This run uses the ASAP7 PDK with modified .lib files. The gates' delay, capacitance and power values were changed, so the results differ from those of the original ASAP7. The other PDK files (.lef, .gds, wire RC) are unchanged.

**config.mk**
```make
export PLATFORM = asap7
export DESIGN_NAME = gpr_writeback_arbiter_flat
export DESIGN_NICKNAME = d
export VERILOG_FILES = /design/src/rtl/gpr_writeback_arbiter_if.sv /design/src/rtl/gpr_writeback_arbiter.sv /design/src/flat_wrapper.sv
export SDC_FILE = /design/constraint.sdc
export NUM_CORES = 1
export LEC_CHECK = 0
export BC_NLDM_LIB_FILES = /design/modified/asap7sc7p5t_AO_RVT_FF_nldm_211120.lib /design/modified/asap7sc7p5t_INVBUF_RVT_FF_nldm_220122.lib /design/modified/asap7sc7p5t_OA_RVT_FF_nldm_211120.lib /design/modified/asap7sc7p5t_SIMPLE_RVT_FF_nldm_211120.lib /design/modified/asap7sc7p5t_SEQ_RVT_FF_nldm_220123.lib
export CORE_UTILIZATION = 53
export CORNER = BC
export CTS_CLUSTER_SIZE = 30
export DETAILED_ROUTE_END_ITERATION = 6
export DONT_BUFFER_PORTS = 1
export HOLD_SLACK_MARGIN = 10.0
export PLACE_DENSITY_LB_ADDON = 0.05
export SETUP_SLACK_MARGIN = 2.0
export SYNTH_ARGS = -nofsm -noshare
export SYNTH_HDL_FRONTEND = slang
export SYNTH_SLANG_ARGS = --single-unit
```
**constraint.sdc**
```tcl
# times in ps, capacitances in fF
create_clock -name system_clock -period 200 [get_ports system_clock]
set_clock_uncertainty 10 [all_clocks]
set_input_delay 0 -clock system_clock [delete_from_list [all_inputs] [get_ports system_clock]]
set_output_delay 0 -clock system_clock [all_outputs]
set_load 5 [all_outputs]
```
**src/rtl/gpr_writeback_arbiter_if.sv**
```systemverilog
// Write-side bus of the GPR writeback arbiter: pipeline WB source,
// long-latency (aux) source with valid/ready, hazard queries and the
// register file write port. The arbiter takes the slave view.
interface gpr_writeback_arbiter_if #(
  parameter int COUNT_WIDTH = 2
);
  logic                   wb_valid;
  logic [4:0]             wb_address;
  logic [31:0]            wb_data;
  logic                   aux_valid;
  logic [4:0]             aux_address;
  logic [31:0]            aux_data;
  logic                   aux_ready;
  logic [4:0]             query_address_1;
  logic [4:0]             query_address_2;
  logic                   pending_1;
  logic                   pending_2;
  logic                   write_enable;
  logic [4:0]             write_address;
  logic [31:0]            write_data;
  logic [COUNT_WIDTH-1:0] queue_count;

  modport master (
    output wb_valid, wb_address, wb_data,
    output aux_valid, aux_address, aux_data,
    output query_address_1, query_address_2,
    input  aux_ready, pending_1, pending_2,
    input  write_enable, write_address, write_data, queue_count
  );

  modport slave (
    input  wb_valid, wb_address, wb_data,
    input  aux_valid, aux_address, aux_data,
    input  query_address_1, query_address_2,
    output aux_ready, pending_1, pending_2,
    output write_enable, write_address, write_data, queue_count
  );
endinterface

```
**src/rtl/gpr_writeback_arbiter.sv**
```systemverilog
// Merges the pipeline WB stage and a long-latency unit onto the single
// register file write port. Pipeline writes always win; aux results wait
// in a small FIFO and drain into idle slots. Queued destinations are
// reported as pending hazards until they are committed.
module gpr_writeback_arbiter #(
  parameter int QUEUE_DEPTH = 2,
  parameter int COUNT_WIDTH = 2
) (
  input logic                     system_clock,
  input logic                     system_reset_n,
  gpr_writeback_arbiter_if.slave  bus
);

  localparam int PTR_W = (QUEUE_DEPTH > 1) ? $clog2(QUEUE_DEPTH) : 1;
  localparam logic [COUNT_WIDTH-1:0] DEPTH_C = COUNT_WIDTH'(QUEUE_DEPTH);

  // FIFO storage and bookkeeping
  logic [4:0]             entry_addr_q [QUEUE_DEPTH];
  logic [31:0]            entry_data_q [QUEUE_DEPTH];
  logic [QUEUE_DEPTH-1:0] entry_valid_q, entry_valid_d;
  logic [PTR_W-1:0]       rd_ptr_q, rd_ptr_d;
  logic [PTR_W-1:0]       wr_ptr_q, wr_ptr_d;
  logic [COUNT_WIDTH-1:0] count_q, count_d;

  // Registered write port
  logic                   we_q, we_d;
  logic [4:0]             wa_q, wa_d;
  logic [31:0]            wd_q, wd_d;

  logic wb_take, fifo_empty, aux_ready, push, pop;
  logic pend_1, pend_2;

  // Arbitration decisions and next-state for the FIFO and write port
  always_comb begin
    // NOTE: every signal gets a default before any branch so no path leaves
    // a value unassigned; that is what keeps this block free of latches.
    wb_take       = bus.wb_valid && (bus.wb_address != 5'd0);
    fifo_empty    = (count_q == '0);
    aux_ready     = (count_q < DEPTH_C);
    push          = bus.aux_valid && aux_ready && (bus.aux_address != 5'd0);
    pop           = !wb_take && !fifo_empty;

    rd_ptr_d      = rd_ptr_q;
    wr_ptr_d      = wr_ptr_q;
    count_d       = count_q;
    entry_valid_d = entry_valid_q;
    we_d          = 1'b0;
    wa_d          = wa_q;
    wd_d          = wd_q;

    if (wb_take) begin
      we_d = 1'b1;
      wa_d = bus.wb_address;
      wd_d = bus.wb_data;
    end else if (pop) begin
      we_d = 1'b1;
      wa_d = entry_addr_q[rd_ptr_q];
      wd_d = entry_data_q[rd_ptr_q];
    end

    // Push and pop never target the same slot: push needs a non-full
    // queue, pop a non-empty one, and the pointers only coincide at those
    // two extremes.
    if (pop) begin
      entry_valid_d[rd_ptr_q] = 1'b0;
      rd_ptr_d                = rd_ptr_q + PTR_W'(1);
    end
    if (push) begin
      entry_valid_d[wr_ptr_q] = 1'b1;
      wr_ptr_d                = wr_ptr_q + PTR_W'(1);
    end

    case ({push, pop})
      2'b10:   count_d = count_q + COUNT_WIDTH'(1);
      2'b01:   count_d = count_q - COUNT_WIDTH'(1);
      default: count_d = count_q;
    endcase
  end

  // Hazard lookup: any valid queued entry matching a non-zero query
  always_comb begin
    pend_1 = 1'b0;
    pend_2 = 1'b0;
    for (int i = 0; i < QUEUE_DEPTH; i++) begin
      if (entry_valid_q[i] && (entry_addr_q[i] == bus.query_address_1))
        pend_1 = 1'b1;
      if (entry_valid_q[i] && (entry_addr_q[i] == bus.query_address_2))
        pend_2 = 1'b1;
    end
    if (bus.query_address_1 == 5'd0) pend_1 = 1'b0;
    if (bus.query_address_2 == 5'd0) pend_2 = 1'b0;
  end

  // Control state with synchronous active-low reset
  always_ff @(posedge system_clock) begin
    if (!system_reset_n) begin
      rd_ptr_q      <= '0;
      wr_ptr_q      <= '0;
      count_q       <= '0;
      entry_valid_q <= '0;
      we_q          <= 1'b0;
      wa_q          <= 5'd0;
      wd_q          <= 32'd0;
    end else begin
      rd_ptr_q      <= rd_ptr_d;
      wr_ptr_q      <= wr_ptr_d;
      count_q       <= count_d;
      entry_valid_q <= entry_valid_d;
      we_q          <= we_d;
      wa_q          <= wa_d;
      wd_q          <= wd_d;
    end
  end

  // FIFO payload storage, written on accepted non-r0 aux results
  always_ff @(posedge system_clock) begin
    // NOTE: the payload arrays carry no reset; entry_valid_q and count_q
    // already make stale contents invisible, and unreset storage maps
    // onto plain RAM/flops without a reset tree.
    if (push) begin
      entry_addr_q[wr_ptr_q] <= bus.aux_address;
      entry_data_q[wr_ptr_q] <= bus.aux_data;
    end
  end

  assign bus.aux_ready     = aux_ready;
  assign bus.pending_1     = pend_1;
  assign bus.pending_2     = pend_2;
  assign bus.write_enable  = we_q;
  assign bus.write_address = wa_q;
  assign bus.write_data    = wd_q;
  assign bus.queue_count   = count_q;

endmodule

```
**src/flat_wrapper.sv**
```systemverilog
// flat-port wrapper written by rule: the top's interface ports become plain ports
module gpr_writeback_arbiter_flat 
#(
  parameter int QUEUE_DEPTH = 2,
  parameter int COUNT_WIDTH = 2
)
  (system_clock, system_reset_n, bus_wb_valid, bus_wb_address, bus_wb_data, bus_aux_valid, bus_aux_address, bus_aux_data, bus_query_address_1, bus_query_address_2, bus_aux_ready, bus_pending_1, bus_pending_2, bus_write_enable, bus_write_address, bus_write_data, bus_queue_count);
  gpr_writeback_arbiter_if #(.COUNT_WIDTH(COUNT_WIDTH)) bus_i ();
  input logic system_clock;
  input logic system_reset_n;
  input wire logic [$bits(bus_i.wb_valid)-1:0] bus_wb_valid;
  input wire logic [$bits(bus_i.wb_address)-1:0] bus_wb_address;
  input wire logic [$bits(bus_i.wb_data)-1:0] bus_wb_data;
  input wire logic [$bits(bus_i.aux_valid)-1:0] bus_aux_valid;
  input wire logic [$bits(bus_i.aux_address)-1:0] bus_aux_address;
  input wire logic [$bits(bus_i.aux_data)-1:0] bus_aux_data;
  input wire logic [$bits(bus_i.query_address_1)-1:0] bus_query_address_1;
  input wire logic [$bits(bus_i.query_address_2)-1:0] bus_query_address_2;
  output wire logic [$bits(bus_i.aux_ready)-1:0] bus_aux_ready;
  output wire logic [$bits(bus_i.pending_1)-1:0] bus_pending_1;
  output wire logic [$bits(bus_i.pending_2)-1:0] bus_pending_2;
  output wire logic [$bits(bus_i.write_enable)-1:0] bus_write_enable;
  output wire logic [$bits(bus_i.write_address)-1:0] bus_write_address;
  output wire logic [$bits(bus_i.write_data)-1:0] bus_write_data;
  output wire logic [$bits(bus_i.queue_count)-1:0] bus_queue_count;
  assign bus_i.wb_valid = bus_wb_valid;
  assign bus_i.wb_address = bus_wb_address;
  assign bus_i.wb_data = bus_wb_data;
  assign bus_i.aux_valid = bus_aux_valid;
  assign bus_i.aux_address = bus_aux_address;
  assign bus_i.aux_data = bus_aux_data;
  assign bus_i.query_address_1 = bus_query_address_1;
  assign bus_i.query_address_2 = bus_query_address_2;
  assign bus_aux_ready = bus_i.aux_ready;
  assign bus_pending_1 = bus_i.pending_1;
  assign bus_pending_2 = bus_i.pending_2;
  assign bus_write_enable = bus_i.write_enable;
  assign bus_write_address = bus_i.write_address;
  assign bus_write_data = bus_i.write_data;
  assign bus_queue_count = bus_i.queue_count;
  gpr_writeback_arbiter #(.QUEUE_DEPTH(QUEUE_DEPTH), .COUNT_WIDTH(COUNT_WIDTH)) u_core (.system_clock(system_clock), .system_reset_n(system_reset_n), .bus(bus_i));
endmodule
```
**asap7_excerpts/config.mk**
```make
# Excerpt of asap7/config.mk
# The design's config.mk overrides what is set with ?=.
export DONT_USE_CELLS          = *x1p*_ASAP7* *xp*_ASAP7*
export DONT_USE_CELLS          += SDF* ICG*
export PLACE_DENSITY ?= 0.60
export MIN_ROUTING_LAYER       ?= M2
export MIN_CLK_ROUTING_LAYER   ?= M4
export MAX_ROUTING_LAYER       ?= M7
```
**asap7_excerpts/tech.lef**
```lef
# Excerpt of asap7/lef/asap7_tech_1x_201209.lef
LAYER M1
  TYPE ROUTING ;
  DIRECTION VERTICAL ;
  PITCH 0.036 ;
  WIDTH 0.018 ;
END M1
LAYER M2
  TYPE ROUTING ;
  DIRECTION HORIZONTAL ;
  WIDTH 0.018 ;
  PITCH 0.045 0.036 ;
END M2
LAYER M3
  TYPE ROUTING ;
  DIRECTION VERTICAL ;
  PITCH 0.036 ;
  WIDTH 0.018 ;
END M3
LAYER M4
  TYPE ROUTING ;
  DIRECTION HORIZONTAL ;
  PITCH 0.048 ;
  WIDTH 0.024 ;
END M4
LAYER M5
  TYPE ROUTING ;
  DIRECTION VERTICAL ;
  PITCH 0.048 ;
  WIDTH 0.024 ;
END M5
LAYER M6
  TYPE ROUTING ;
  DIRECTION HORIZONTAL ;
  PITCH 0.064 ;
  WIDTH 0.032 ;
END M6
LAYER M7
  TYPE ROUTING ;
  DIRECTION VERTICAL ;
  PITCH 0.064 ;
  WIDTH 0.032 ;
  TYPE ROUTING ;
  DIRECTION VERTICAL ;
END M7
# Excerpt of asap7/lef/asap7sc7p5t_28_R_1x_220121a.lef
SITE asap7sc7p5t
  CLASS CORE ;
  SIZE 0.054 BY 0.270 ;
END asap7sc7p5t
```
**asap7_excerpts/setRC.tcl**
```tcl
# Excerpt of asap7/setRC.tcl
# Resistance in kohm and capacitance in fF, per um of wire. Final timing uses extracted values instead.
set_layer_rc -layer M2 -resistance 4.62311E-02 -capacitance 1.84542E-01
set_layer_rc -layer M3 -resistance 3.63251E-02 -capacitance 1.53955E-01
set_layer_rc -layer M4 -resistance 2.03083E-02 -capacitance 1.89434E-01
set_layer_rc -layer M5 -resistance 1.93005E-02 -capacitance 1.71593E-01
set_layer_rc -layer M6 -resistance 1.18619E-02 -capacitance 1.76146E-01
set_layer_rc -layer M7 -resistance 1.25311E-02 -capacitance 1.47030E-01
set_wire_rc -signal -resistance 3.23151E-02 -capacitance 1.73323E-01
set_wire_rc -clock -resistance 5.13971E-02 -capacitance 1.44549E-01
```
**asap7_excerpts/modified/cells.lib**
```liberty
/* modified .lib: these are not the original PDK's values */
/* An excerpt, not the whole library; the values are the modified ones that the flow read. It holds,
   for a selection of cell families, the type with the most instances after synthesis of the first
   run. It also covers part of the worst setup path after synthesis of the first run. Delay tables
   are given for some arcs of that path, cut to the rows and columns near its slews and loads. Where
   several tables fit an arc's edges, the slowest sets its delay; tables that set no delay on this
   path are left out. Further tables are examples, with their first few index points only. Units and
   nominal conditions, the same in each file, are given once. Everything else is left out. */
/* /design/modified/asap7sc7p5t_AO_RVT_FF_nldm_211120.lib (modified) */
library (asap7sc7p5t_AO_RVT_FF_nldm_211120) {
  delay_model : table_lookup;
  capacitive_load_unit (1,ff);
  leakage_power_unit : "1pW";
  time_unit : "1ps";
  voltage_unit : "1V";
  nom_voltage : 0.77;
  lu_table_template (delay_template_7x7_x1) {
    variable_1 : input_net_transition;
    variable_2 : total_output_net_capacitance;
  }
  cell (AO21x1_ASAP7_75t_R) {
    area : 0.08748;
    leakage_power () {
      value : 223.901;
    }
    pin (Y) {
      direction : output;
      function : "(A1 * A2) + (B)";
      max_capacitance : 46.08;
    }
    pin (A1) {
      direction : input;
      capacitance : 0.620008;
      rise_capacitance : 0.620008;
      fall_capacitance : 0.611597;
    }
    pin (A2) {
      direction : input;
      capacitance : 0.634173;
      rise_capacitance : 0.634173;
      fall_capacitance : 0.634001;
    }
    pin (B) {
      direction : input;
      capacitance : 0.634463;
      rise_capacitance : 0.626818;
      fall_capacitance : 0.634463;
    }
  }
  cell (AO221x1_ASAP7_75t_R) {
    area : 0.1458;
    pin (Y) {
      direction : output;
      function : "(A1 * A2) + (B1 * B2) + (C)";
      max_capacitance : 46.08;
      timing () {
        related_pin : "C";
        timing_sense : positive_unate;
        timing_type : combinational;
        when : "(A1 * !A2 * B1 * !B2)";
        cell_fall (delay_template_7x7_x1) {
          index_1 ("5, 10");
          index_2 ("0.72, 1.44");
          values ( \
            "13.636, 15.3037", \
            "14.367, 16.0408" \
          );
        }
      }
    }
    pin (A1) {
      direction : input;
      capacitance : 0.524398;
      rise_capacitance : 0.51688;
      fall_capacitance : 0.524398;
    }
    pin (A2) {
      direction : input;
      capacitance : 0.490212;
      rise_capacitance : 0.487368;
      fall_capacitance : 0.490212;
    }
    pin (B1) {
      direction : input;
      capacitance : 0.570435;
      rise_capacitance : 0.570421;
      fall_capacitance : 0.570435;
    }
    pin (B2) {
      direction : input;
      capacitance : 0.537586;
      rise_capacitance : 0.537586;
      fall_capacitance : 0.532511;
    }
    pin (C) {
      direction : input;
      capacitance : 0.534412;
      rise_capacitance : 0.526688;
      fall_capacitance : 0.534412;
    }
  }
}
/* /design/modified/asap7sc7p5t_INVBUF_RVT_FF_nldm_220122.lib (modified) */
library (asap7sc7p5t_INVBUF_RVT_FF_nldm_211120) {
  lu_table_template (delay_template_7x7_x1) {
    variable_1 : input_net_transition;
    variable_2 : total_output_net_capacitance;
  }
  cell (BUFx2_ASAP7_75t_R) {
    area : 0.0729;
    leakage_power () {
      value : 176.567;
    }
    pin (Y) {
      direction : output;
      function : "A";
      max_capacitance : 92.16;
      timing () {
        related_pin : "A";
        timing_sense : positive_unate;
        timing_type : combinational;
        cell_fall (delay_template_7x7_x1) {
          index_1 ("20, 40");
          index_2 ("2.88, 5.76, 11.52");
          values ( \
            "15.2845, 18.1262, 23.2995", \
            "18.9475, 21.8861, 27.1273" \
          );
        }
      }
    }
    pin (A) {
      direction : input;
      capacitance : 0.530879;
      rise_capacitance : 0.530879;
      fall_capacitance : 0.53057;
    }
  }
  cell (INVx1_ASAP7_75t_R) {
    area : 0.04374;
    leakage_power () {
      value : 74.6911;
    }
    pin (Y) {
      direction : output;
      function : "!A";
      max_capacitance : 46.08;
      timing () {
        related_pin : "A";
        timing_sense : negative_unate;
        timing_type : combinational;
        cell_rise (delay_template_7x7_x1) {
          index_1 ("5, 10");
          index_2 ("0.72, 1.44");
          values ( \
            "2.83143, 3.90805", \
            "3.63719, 4.82483" \
          );
        }
      }
    }
    pin (A) {
      direction : input;
      capacitance : 0.888831;
      rise_capacitance : 0.888781;
      fall_capacitance : 0.888831;
    }
  }
}
/* /design/modified/asap7sc7p5t_OA_RVT_FF_nldm_211120.lib (modified) */
library (asap7sc7p5t_OA_RVT_FF_nldm_211120) {
  lu_table_template (delay_template_7x7_x1) {
    variable_1 : input_net_transition;
    variable_2 : total_output_net_capacitance;
  }
  power_lut_template (power_template_7x7_x1) {
    variable_1 : input_transition_time;
    variable_2 : total_output_net_capacitance;
  }
  cell (OA211x2_ASAP7_75t_R) {
    area : 0.11664;
    leakage_power () {
      value : 295.55;
    }
    pin (Y) {
      direction : output;
      function : "(A1 * B * C) + (A2 * B * C)";
      max_capacitance : 92.16;
      timing () {
        related_pin : "B";
        timing_sense : positive_unate;
        timing_type : combinational;
        when : "(A1 * A2 * C)";
        cell_fall (delay_template_7x7_x1) {
          index_1 ("5, 10, 20, 40");
          index_2 ("1.44, 2.88");
          values ( \
            "19.6896, 21.9063", \
            "20.909, 23.1232", \
            "23.3173, 25.5347", \
            "28.6766, 30.8691" \
          );
        }
      }
      internal_power () {
        related_pin : "C";
        when : "(!A1 * A2 * B)";
        rise_power (power_template_7x7_x1) {
          index_1 ("5, 10, 20");
          index_2 ("1.44, 2.88, 5.76");
          values ( \
            "0.237034, 0.24323, 0.252767", \
            "0.234835, 0.240822, 0.250442", \
            "0.232107, 0.237165, 0.240115" \
          );
        }
      }
    }
    pin (A1) {
      direction : input;
      capacitance : 0.719751;
      rise_capacitance : 0.71373;
      fall_capacitance : 0.719751;
    }
    pin (A2) {
      direction : input;
      capacitance : 0.758657;
      rise_capacitance : 0.758189;
      fall_capacitance : 0.758657;
    }
    pin (B) {
      direction : input;
      capacitance : 0.581233;
      rise_capacitance : 0.581233;
      fall_capacitance : 0.572287;
    }
    pin (C) {
      direction : input;
      capacitance : 0.594857;
      rise_capacitance : 0.594857;
      fall_capacitance : 0.584059;
    }
  }
}
/* /design/modified/asap7sc7p5t_SIMPLE_RVT_FF_nldm_211120.lib (modified) */
library (asap7sc7p5t_SIMPLE_RVT_FF_nldm_250407) {
  lu_table_template (delay_template_7x7) {
    variable_1 : input_net_transition;
    variable_2 : total_output_net_capacitance;
  }
  power_lut_template (power_template_7x7) {
    variable_1 : input_transition_time;
    variable_2 : total_output_net_capacitance;
  }
  cell (AND2x2_ASAP7_75t_R) {
    area : 0.08748;
    cell_leakage_power : 257.718;
    leakage_power () {
      value : 257.718;
    }
    pin (Y) {
      direction : output;
      function : "(A * B)";
      max_capacitance : 92.16;
      timing () {
        related_pin : "A";
        timing_sense : positive_unate;
        timing_type : combinational;
        cell_rise (delay_template_7x7) {
          index_1 ("5, 10");
          index_2 ("1.44, 2.88, 5.76");
          values ( \
            "13.0472, 15.2813, 19.1351", \
            "13.9181, 16.15, 19.9987" \
          );
        }
      }
    }
    pin (A) {
      direction : input;
      capacitance : 0.62208;
      rise_capacitance : 0.62208;
      fall_capacitance : 0.60966;
    }
    pin (B) {
      direction : input;
      capacitance : 0.634712;
      rise_capacitance : 0.633753;
      fall_capacitance : 0.634712;
    }
  }
  cell (NAND2x1_ASAP7_75t_R) {
    area : 0.08748;
    cell_leakage_power : 127.06;
    leakage_power () {
      value : 127.06;
    }
    pin (Y) {
      direction : output;
      function : "(!A) + (!B)";
      max_capacitance : 46.08;
      timing () {
        related_pin : "B";
        timing_sense : negative_unate;
        timing_type : combinational;
        cell_fall (delay_template_7x7) {
          index_1 ("20, 40, 80");
          index_2 ("1.44, 2.88, 5.76, 11.52");
          values ( \
            "8.76363, 12.1649, 17.5783, 27.8169", \
            "10.8046, 15.3036, 22.3244, 33.2607", \
            "12.9441, 18.9785, 28.3698, 42.6158" \
          );
        }
      }
    }
    pin (A) {
      direction : input;
      capacitance : 1.13293;
      rise_capacitance : 1.13293;
      fall_capacitance : 1.09758;
    }
    pin (B) {
      direction : input;
      capacitance : 1.13458;
      rise_capacitance : 1.13289;
      fall_capacitance : 1.13458;
    }
  }
  cell (NOR2x1_ASAP7_75t_R) {
    area : 0.08748;
    cell_leakage_power : 67.8919;
    leakage_power () {
      value : 67.8919;
    }
    pin (Y) {
      direction : output;
      function : "(!A * !B)";
      max_capacitance : 46.08;
      timing () {
        related_pin : "A";
        timing_sense : negative_unate;
        timing_type : combinational;
        cell_rise (delay_template_7x7) {
          index_1 ("5, 10, 20");
          index_2 ("0.72, 1.44");
          values ( \
            "4.66781, 5.96741", \
            "5.50625, 6.84733", \
            "6.58643, 8.18536" \
          );
        }
      }
      internal_power () {
        related_pin : "B";
        rise_power (power_template_7x7) {
          index_1 ("5, 10, 20");
          index_2 ("0.72, 1.44, 2.88");
          values ( \
            "0.617744, 0.63202, 0.643502", \
            "0.601871, 0.61371, 0.629312", \
            "0.599066, 0.605073, 0.615024" \
          );
        }
      }
    }
    pin (A) {
      direction : input;
      capacitance : 1.48164;
      rise_capacitance : 1.43174;
      fall_capacitance : 1.48164;
    }
    pin (B) {
      direction : input;
      capacitance : 1.5017;
      rise_capacitance : 1.5017;
      fall_capacitance : 1.49903;
    }
  }
  cell (OR5x1_ASAP7_75t_R) {
    area : 0.11664;
    cell_leakage_power : 104.063;
    leakage_power () {
      value : 104.063;
    }
    pin (Y) {
      direction : output;
      function : "(A) + (B) + (C) + (D) + (E)";
      max_capacitance : 46.08;
      timing () {
        related_pin : "A";
        timing_sense : positive_unate;
        timing_type : combinational;
        cell_rise (delay_template_7x7) {
          index_1 ("5, 10");
          index_2 ("0.72, 1.44, 2.88");
          values ( \
            "9.23385, 10.8836, 13.8775", \
            "10.4039, 12.0535, 15.0545" \
          );
        }
      }
    }
    pin (A) {
      direction : input;
      capacitance : 0.527626;
      rise_capacitance : 0.527626;
      fall_capacitance : 0.525855;
    }
    pin (B) {
      direction : input;
      capacitance : 0.485905;
      rise_capacitance : 0.475308;
      fall_capacitance : 0.485905;
    }
    pin (C) {
      direction : input;
      capacitance : 0.484041;
      rise_capacitance : 0.47293;
      fall_capacitance : 0.484041;
    }
    pin (D) {
      direction : input;
      capacitance : 0.484418;
      rise_capacitance : 0.472445;
      fall_capacitance : 0.484418;
    }
    pin (E) {
      direction : input;
      capacitance : 0.522334;
      rise_capacitance : 0.509597;
      fall_capacitance : 0.522334;
    }
  }
  cell (XNOR2x2_ASAP7_75t_R) {
    area : 0.16038;
    cell_leakage_power : 389;
    leakage_power () {
      value : 389;
    }
    pin (Y) {
      direction : output;
      function : "(A * B) + (!A * !B)";
      max_capacitance : 92.16;
      timing () {
        related_pin : "A";
        timing_sense : non_unate;
        timing_type : combinational;
        cell_rise (delay_template_7x7) {
          index_1 ("5, 10");
          index_2 ("1.44, 2.88");
          values ( \
            "10.575, 11.7314", \
            "11.1643, 12.3234" \
          );
        }
      }
    }
    pin (A) {
      direction : input;
      capacitance : 1.37444;
      rise_capacitance : 1.3663;
      fall_capacitance : 1.37444;
    }
    pin (B) {
      direction : input;
      capacitance : 1.28821;
      rise_capacitance : 1.28821;
      fall_capacitance : 1.16614;
    }
  }
}
/* /design/modified/asap7sc7p5t_SEQ_RVT_FF_nldm_220123.lib (modified) */
library (asap7sc7p5t_SEQ_RVT_FF_nldm_220123) {
  lu_table_template (delay_template_7x7) {
    variable_1 : input_net_transition;
    variable_2 : total_output_net_capacitance;
  }
  power_lut_template (passive_power_template_7x1) {
    variable_1 : input_transition_time;
  }
  cell (DFFHQNx1_ASAP7_75t_R) {
    area : 0.2916;
    leakage_power () {
      value : 194.4;
    }
    pin (QN) {
      direction : output;
      function : "IQN";
      max_capacitance : 46.08;
      timing () {
        related_pin : "CLK";
        timing_sense : non_unate;
        timing_type : rising_edge;
        cell_rise (delay_template_7x7) {
          index_1 ("5, 10");
          index_2 ("5.76, 11.52");
          values ( \
            "41.3196, 54.0862", \
            "42.5674, 55.3446" \
          );
        }
      }
    }
    pin (CLK) {
      direction : input;
      capacitance : 0.579431;
      rise_capacitance : 0.574368;
      fall_capacitance : 0.579431;
      internal_power () {
        when : "(!D * !QN)";
        fall_power (passive_power_template_7x1) {
          index_1 ("5, 10");
          values ( \
            "0.875926, 0.868855" \
          );
        }
      }
    }
    pin (D) {
      direction : input;
      capacitance : 0.689698;
      rise_capacitance : 0.689698;
      fall_capacitance : 0.687374;
    }
    ff (IQN,IQNN) {
      clocked_on : "CLK";
      next_state : "!D";
    }
  }
}
```
# results with the modified .lib
# Word-level counts from Yosys, hierarchy flattened
# Memories as Yosys holds them, arrays and structs flattened. A register that Yosys moved wholly into a read port is not among the register bits.
# Cells that the tools add are included.
# totals
wordCells	71
register_bits	44
memories	2
ram_bits	74
out_inout_bits	43
# op_classes
bitwise	3
n_mux	25
order_cmp	5
add_sub_neg	4
n_eq_ne	6
n_reduce_logical	19
# mem_list
name	depth	word_bits	read_ports	rd_clocked_by_memory_dff	wr	line_no	rtl
u_core.entry_data_q	2	32	1	1	1	gpr_writeback_arbiter.sv:19	logic [31:0] entry_data_q [QUEUE_DEPTH];
u_core.entry_addr_q	2	5	3	1	1	gpr_writeback_arbiter.sv:18	logic [4:0] entry_addr_q [QUEUE_DEPTH];
# op_table
op	count
$mux W32	2
$eq A5 B5 Y1	4
$mux W1	16
$logic_and A1 B1 Y1	10
$logic_not A5 Y1	2
$mux W5	2
$reduce_bool A5 Y1	2
$lt A1 B2 Y1 const B	2
$mux W2	2
$pmux W2 S2	1
$reduce_bool A2 Y1	2
$add A1 B1 Y1 const B	2
$add A2 B1 Y2 const B	1
$and A2 B2 Y2	1
$demux W1 S1	2
$eq A2 B1 Y1 const B	1
$eq A2 B2 Y1 const B	1
$ge A1 B1 Y1 const B	2
$logic_not A1 Y1	2
$logic_not A2 Y1	1
$lt A2 B2 Y1 const B	1
$not A2 Y2	1
$or A2 B2 Y2	1
$sub A2 B1 Y2 const B	1

# Logic depth before layout (Yosys ltp)
# Gate-level depths: netlist of the first run.
# depth
depth_word	9
mapped_depth	8

# Least setup slack after synthesis of the first run
# OpenSTA, ideal clock, no wires.
# synth_timing
path_type	reg-to-reg
from	register u_core.count_q[1] (netlist: u_core.bus.queue_count[1])
to	register u_core.wa_q[1] (netlist: u_core.bus.write_address[1])
arrival_time_ps	141.3
slack_ps	42.2
n_path_buf	1
required_ps	183.5
synth_period_minus_slack_ps	157.8
setup_ps	6.5
path_stages_with_launch	6
cell_sequence	DFFHQNx1 > NAND2x1 > BUFx2 > OA211x2 > AO221x1 > OA211x2
# synth_between
elab_chain_cells	4
# synth_lines
element	line_no	rtl
from (decl)	gpr_writeback_arbiter.sv:23	logic [COUNT_WIDTH-1:0] count_q, count_d;
from (signal assigned)	gpr_writeback_arbiter.sv:107	count_q <= count_d;
$logic_not A2 Y1	gpr_writeback_arbiter.sv:38	fifo_empty = (count_q == '0);
$logic_not A1 Y1	gpr_writeback_arbiter.sv:41	pop = !wb_take && !fifo_empty;
$logic_and A1 B1 Y1	gpr_writeback_arbiter.sv:41	
$reduce_bool A2 Y1 (no line)	-	
to (signal assigned)	gpr_writeback_arbiter.sv:110	wa_q <= wa_d;
to (decl)	gpr_writeback_arbiter.sv:27	logic [4:0] wa_q, wa_d;
# Every way passes these cells.
# A chain may end at the register's enable or synchronous reset.

# Final worst setup path of the first run
# layout_timing
from	register u_core.count_q[1] (netlist: u_core.bus.queue_count[1])
to	memory u_core.entry_data_q[0][30]
# layout_between
elab_chain_cells	5
# layout_lines
element	line_no	rtl
$lt A2 B2 Y1	gpr_writeback_arbiter.sv:39	aux_ready = (count_q < DEPTH_C);
$logic_and A1 B1 Y1 (2 in a row)	gpr_writeback_arbiter.sv:40	push = bus.aux_valid && aux_ready && (bus.aux_address != 5'd0);
$mux W1	gpr_writeback_arbiter.sv:120	if (push) begin
$mux W1 (implied by the code)	gpr_writeback_arbiter.sv:122	entry_data_q[wr_ptr_q] <= bus.aux_data;
to (decl)	gpr_writeback_arbiter.sv:19	
# Every way passes these cells.

# Cells and area after synthesis of the first run, for the excerpt's cell types
# synth_cell_usage
cell_type	count	area_um2
DFFHQNx1	119	34.700
INVx1	82	3.587
NOR2x1	75	6.561
OA211x2	73	8.515
AO21x1	69	6.036
NAND2x1	40	3.499
BUFx2	39	2.843
AO221x1	35	5.103
XNOR2x2	8	1.283
AND2x2	7	0.612
OR5x1	4	0.467
other types (17)	70	8.296
all cells	621	81.502

# Worst setup path after synthesis of the first run, arc by arc
# OpenSTA, ideal clock, no wires.
# synth_launch
path_type	reg-to-reg
launch_clk_at_ps	0.0
# synth_path_arcs
cell_type	pins	edge_in_out	input_transition_ps	output_load_fF	cell_delay_ps	out_arrival_ps
DFFHQNx1	CLK->QN	rise->rise	0.0	8.28	45.6	45.6
NAND2x1	B->Y	rise->fall	44.9	5.60	22.7	68.3
BUFx2	A->Y	fall->fall	30.8	6.01	20.4	88.7
OA211x2	B->Y	fall->fall	13.8	0.53	20.4	109.1
AO221x1	C->Y	fall->fall	6.9	0.57	13.6	122.7
OA211x2	B->Y	fall->fall	5.3	0.69	18.6	141.3
# synth_capture
arrival_time_ps	141.3
required_ps	183.5
slack_ps	42.2

# results with the modified .lib
==> results of run 1 <==
## power by group
group          total, W  switching, W  internal, W
Clock           0.00114      0.000403     0.000736
Sequential      0.00155      0.000164      0.00139
Combinational  0.000897      0.000407     0.000489
Total           0.00359      0.000975      0.00261
## registers in the layout (all words and copies together), names as in the netlist, named ones only
register	flops
u_core.entry_addr_q	10
u_core.bus.write_address	5
u_core.bus.queue_count	2
u_core.bus.write_enable	1
u_core.entry_data_q	64
u_core.wr_ptr_q	1
u_core.rd_ptr_q	1
u_core.entry_valid_q	2
u_core.bus.write_data	32
## placed cells by master, fill, tap and decap left out, types with 5 or more instances in the layout
| cell | n |
|---|---|
| AND2x2 | 7 |
| AO21x1 | 69 |
| AO21x2 | 10 |
| AO221x1 | 35 |
| AOI21x1 | 5 |
| BUFx10 | 16 |
| BUFx2 | 311 |
| BUFx3 | 7 |
| BUFx6f | 10 |
| DFFHQNx1 | 118 |
| INVx1 | 82 |
| NAND2x1 | 40 |
| NOR2x1 | 75 |
| OA211x2 | 73 |
| OA21x2 | 13 |
| XNOR2x2 | 8 |
## cell families after synthesis
group	share of synthesized area (%)
AOI/OAI and AO/OA	29.1
xor gates and xnor gates	2.36
buffers and inverters	11.1
DFF	42.6
and+or+nand+nor	14.8
## timing repair
item	in CTS	in global routing
hold buffers	142	169
resized for setup	0	0
hold endpoints to repair	120	120
## worst max-delay path by stage
stage	startpoint	slack, ps	endpoint	cells after the start
final	u_core.bus.queue_count[1]	26	u_core.entry_data_q[0][30]	6
after detailed placement	u_core.bus.queue_count[1]	48	u_core.bus.write_data[9]	4
after global placement	u_core.bus.queue_count[1]	50	u_core.bus.write_data[12]	4
after CTS	u_core.entry_addr_q[1][3]	29	bus_pending_1	4
after floorplan	u_core.bus.queue_count[1]	42	u_core.bus.write_address[1]	5
after global routing	u_core.entry_addr_q[1][3]	26	bus_pending_1	4
## cell type report
class / instances / area (um^2)
clock buffers: 27 / 5.22
clock inverters: 5 / 0.321
fillers: 719 / 41.9
inverters: 82 / 3.59
multi-input cells: 360 / 37.7
flip-flops and latches: 119 / 34.7
well taps: 90 / 2.62
repair buffers: 324 / 24.2
## through the flow
stage | utilization [%] | hold WS, ps | area, um^2 | setup slack (ps)
3_3_place_gp | 53.3 | -8.87 | 80.1 | 50.0
5_1_grt | 72.1 | -41.0 | 108 | 25.9
2_1_floorplan | - | -8.99 | 81.5 | 42.2
4_1_cts | 63.9 | -48.3 | 96.0 | 29.1
3_5_place_dp | 53.3 | -8.77 | 80.1 | 47.9
6_report | 72.1 | -38.7 | 108 | 25.8
## routing by layer
metal	up-vias	GRT usage, %	part of all wire, %
M6	0	0	0
M3	437	19.0	48
M2	3420	21.5	36
M7	-	0	0
M5	0	4.68	4.8
M1	2691	-	-
M4	94	3.81	11
## worst max-delay path, stage by stage (launching register included)
cell	delay, ps
DFFHQNx1	37
AND2x2	20
AND3x2	22
BUFx6f	15
NOR2x1	11
AO21x1	11
BUFx2	10
==> reports/results.ini, run 1 <==
[final_layout]
drive_above_1_share_pct = 51.8
diodes = 0
final_cells = 1007
syn2layout_area_growth_pct = 33.0
fin_nets = 992

[clock_tree]
cts_tree = built
path_clk_slew_ps = 9
numCtsBuffers = 17
cts_buffer_depth = 2
cts.sinks = 119
clock_latency_ps = 44
h-tree-depth = 4
postCtsSetupBuffers = 0
clockRootBuffer = BUFx4

[worst_setup_path]
reg2reg_from = u_core.bus.queue_count[1]
worst-path-max-fanout = 42
required_ps = 228
reg2reg_to = u_core.entry_data_q[0][30]
worstSetupPathType = flop to flop
crit_path_start_kind = flop
r2r_setup_slack_ps = 26
cp-end-kind = flop
arrival_ps = 202
r2r_cells = 6

[drt]
vias = 6642
drt.antenna.violating_nets = 0
wirelength_m2_um = 671
routed_wl_um = 1850
drt_iter0_drc = 253
detail_route.wl_per_cell_um = 1.84
vias_per_cell = 6.60
wl_m3_um = 884
wl_m4_um = 204
drc = 0
dr.pass1.iters = 4

[yosys]
synth_most_common_cell = DFFHQNx1
seq_area_frac_synth_pct = 42.6
ys_top_cells_by_area = DFFHQNx1 43%, OA211x2 10%, NOR2x1 8.1%, AO21x1 7.4%, AO221x1 6.3%
synth_nets = 709
syn_area_um2 = 81.5
syn-mean-instance-area_um2 = 0.131
synth-seq-cells = 119
synth_top_area_share_pct = 42.6
synth_area_leader_cell = DFFHQNx1
netlist_top_cells_count = 119 x DFFHQNx1, 82 x INVx1, 75 x NOR2x1, 73 x OA211x2, 69 x AO21x1
yosysWarnings = 1
synth.distinct_cells = 28
synthArstFlopShare_pct = 0
yosys_most_used_dff = DFFHQNx1
syn_inst = 621

[global_routing]
grt_pass1_vias = 5719
grt_pass1_wl_um = 2690
grt_usage_pct = 9.98
grt-ovfl-total = 0
grt_max_degree = 47

[place]
gp_congestion = 0.570
hpwl_um = 1090
place_inst = 664
portBuffers = 0

[die]
die_h_um = 14.4
num_rows = 45
io_pins = 131
die_x_um = 14.4
initial_core_util_pct = 54.2
die-area_um2 = 207
fp.coreArea_um2 = 150

[hold_path]
hold_depth = 2
hp-start = bus_wb_data[19]
hp-class = input port to flop
min_to = u_core.bus.write_data[19]

[timing]
fmax_ghz = 5.74
tns_ps = 0
maxSlewViolCount = 0
hold_violations = 83
maxSlewHeadroom_pct = 67.5
setup_violations = 0
fin_hold_ws_ps = -38.7
period_needed_ps = 174
rsz0062_at_grt = no
finalCritPeriodShare_pct = 87.1
tightest_slew_ps = 104

[power]
leakage_nw = 122
max-vdd-ir-drop_v = 0.0105
p_per_area_nw_per_um2 = 33100
power_w = 0.00359

[status]
status = finished with violations
violations = hold timing

[run]
cap_viol_max_count = 0

No activity file was read; power rests on OpenSTA's default activity.
==> run 2, diff against run 1 <==
Settings changed: SETUP_SLACK_MARGIN 2.0 to 50.0.
# results with the modified .lib
==> reports/results.ini, run 2 (synthesized netlist as in run 1, its figures left out) <==
[timing]
hold_violations = 67  ; -19%
tns_ps = 0  ; unchanged
rsz0062_at_grt = yes
maxSlewViolCount = 0  ; unchanged
maxSlewHeadroom_pct = 66.9  ; -0.59 points
finalCritPeriodShare_pct = 80.6  ; -6.5 points
fin_hold_ws_ps = -37.9  ; +0.829 ps
period_needed_ps = 161  ; -13.0 ps
fmax_ghz = 6.20  ; +8.0%
setup_violations = 0  ; unchanged
tightest_slew_ps = 106  ; +1.89 ps

[final_layout]
largest_reg_flops = 64  ; unchanged
design_area_um2 = 118  ; +8.6%
fin_nets = 1047  ; +5.5%
final_common_cell = BUFx2
layout_common_cells = 319 x BUFx2, 108 x DFFHQNx1, 82 x INVx1
syn2layout_area_growth_pct = 44.4
top_register = u_core.entry_data_q
drive_above_1_share_pct = 58.7  ; +6.9 points
diodes = 0  ; unchanged

[place]
placed_cell_area_um2 = 80.0  ; -0.20%
gp_congestion = 0.566  ; -0.84%
hpwl_um = 1100  ; +0.84%
portBuffers = 0  ; unchanged

[clock_tree]
numCtsBuffers = 17  ; unchanged
cts.sinks = 119  ; unchanged
h-tree-depth = 4  ; unchanged
clock_latency_ps = 44  ; about the same
cts_buffer_depth = 2  ; unchanged
path_clk_slew_ps = 8  ; about the same
clockRootBuffer = BUFx4
cts_tree = built

[power]
max-vdd-ir-drop_v = 0.0108  ; +2.1%
p_per_area_nw_per_um2 = 30400  ; -8.2%
leakage_nw = 139  ; +13%

[worst_setup_path]
cp_num_buf_inv = 3  ; +1
arrival_ps = 185  ; -17 ps
worst-path-max-fanout = 14  ; -67%
worstPathCellList = AND2x4 -> BUFx6f -> BUFx6f -> AND3x4 -> BUFx12f -> NOR2x1 -> AO21x1
cp-end-kind = flop
crit_path_frequent_cell = BUFx6f
required_ps = 224  ; -4 ps
slowest_delay_ps = 47  ; +11 ps
worstSetupPathType = flop to flop
critPathTopFamily = flip-flops
crit_path_start_kind = flop
critPathSlowestCell = DFFHQNx2

[drt]
drt_iter0_drc = 234  ; -7.5%
wl_m3_um = 1130  ; +28%
routed_wl_um = 2170  ; +17%
drt.antenna.violating_nets = 0  ; unchanged
dr.pass1.iters = 4  ; unchanged
vias = 7167  ; +7.9%
wl_m4_um = 219  ; +7.4%
drc = 0  ; unchanged
vias_per_cell = 6.76  ; +2.5%
wirelength_m2_um = 717  ; +6.9%
detail_route.wl_per_cell_um = 2.05  ; +11%

[die]
initial_core_util_pct = 54.2  ; unchanged
io_pins = 131  ; unchanged
die-area_um2 = 207  ; unchanged
num_rows = 45  ; unchanged
die_x_um = 14.4  ; unchanged
die_h_um = 14.4  ; unchanged
fp.coreArea_um2 = 150  ; unchanged

[status]
violations = hold timing
status = finished with violations

[global_routing]
grt_usage_pct = 9.97  ; about the same
grt_max_degree = 47  ; unchanged
grt-ovfl-total = 0  ; unchanged
grt_pass1_vias = 5643  ; -1.3%
grt_pass1_wl_um = 2670  ; -0.60%

[hold_path]
hp-class = input port to flop

[run]
cap_viol_max_count = 0  ; unchanged

[run 2: cell types whose count changed in the layout (fill, tap and decap cells not counted), moves of 5 or more]
cell	previous run	this run
NOR2x1	75	46
NOR2x2	0	29
BUFx3	7	26
DFFHQNx1	118	108
BUFx12f	0	10
BUFx2	311	319
BUFx4	4	9
DFFHQNx2	1	11
BUFx6f	10	16
BUFx4f	0	5
[run 2: area by class of cell]
class / count / area, um^2
fill: 645 / 32.6
clock buffer: 27 / 4.74
timing repair buffer: 379 / 31.8
clock inverter: 3 / 0.175
tap: 90 / 2.62
inverter: 82 / 3.59
multi-input combinational: 360 / 39.9
sequential: 119 / 34.9
[run 2: final timing paths]
check	start	cells past startpoint	endpoint	slack, ps
worst min-delay path	bus_wb_data[23]	2	u_core.bus.write_data[23]	-38
worst min register to register	u_core.entry_data_q[1][6]	2	u_core.entry_data_q[1][6]	27
worst max register to register	u_core.bus.queue_count[1]	7	u_core.entry_data_q[1][20]	39
worst max-delay path	u_core.bus.queue_count[1]	7	u_core.entry_data_q[1][20]	39
[run 2: power by group]
group / switching [W] / leakage, nW / internal [W]
logic: 0.000449 / 105 / 0.000526
registers: 0.000174 / 24.6 / 0.00140
clock network: 0.000377 / 9.12 / 0.000658
[run 2: stage by stage]
step	util (%)	setup slack (ps)	total power, W	std cells	hold WS (ps)
after CTS	64.2	38.9	0.00334	844	-46.7
after floorplan	-	50.1	0.00220	621	-8.99
after global routing	78.3	36.9	0.00365	1060	-39.8
after global placement	53.2	37.2	0.00220	664	-8.86
final	78.3	38.8	0.00358	1060	-37.9
after detailed placement	53.2	36.4	0.00221	664	-8.80
[run 2: routing by layer]
metal  vias to the layer above  global-route usage, %  share of wire [%]
M7                           -                      0                  0
M6                           0                      0                  0
M5                           0                   4.36                4.8
M4                         111                   3.39                 10
M3                         504                   18.7                 52
M2                        3754                   22.5                 33
M1                        2798                      -                  -
[run 2: timing repair]
| item | CTS | global route |
|---|---|---|
| hold buffers | 142 | 179 |
| resized for setup | 22 | 91 |
| setup endpoints to repair | 83 | 106 |
| endpoints found under the hold margin | 120 | 120 |
| setup buffers | 8 | 22 |
| gates cloned | 0 | 15 |
| pin swaps | 7 | 13 |
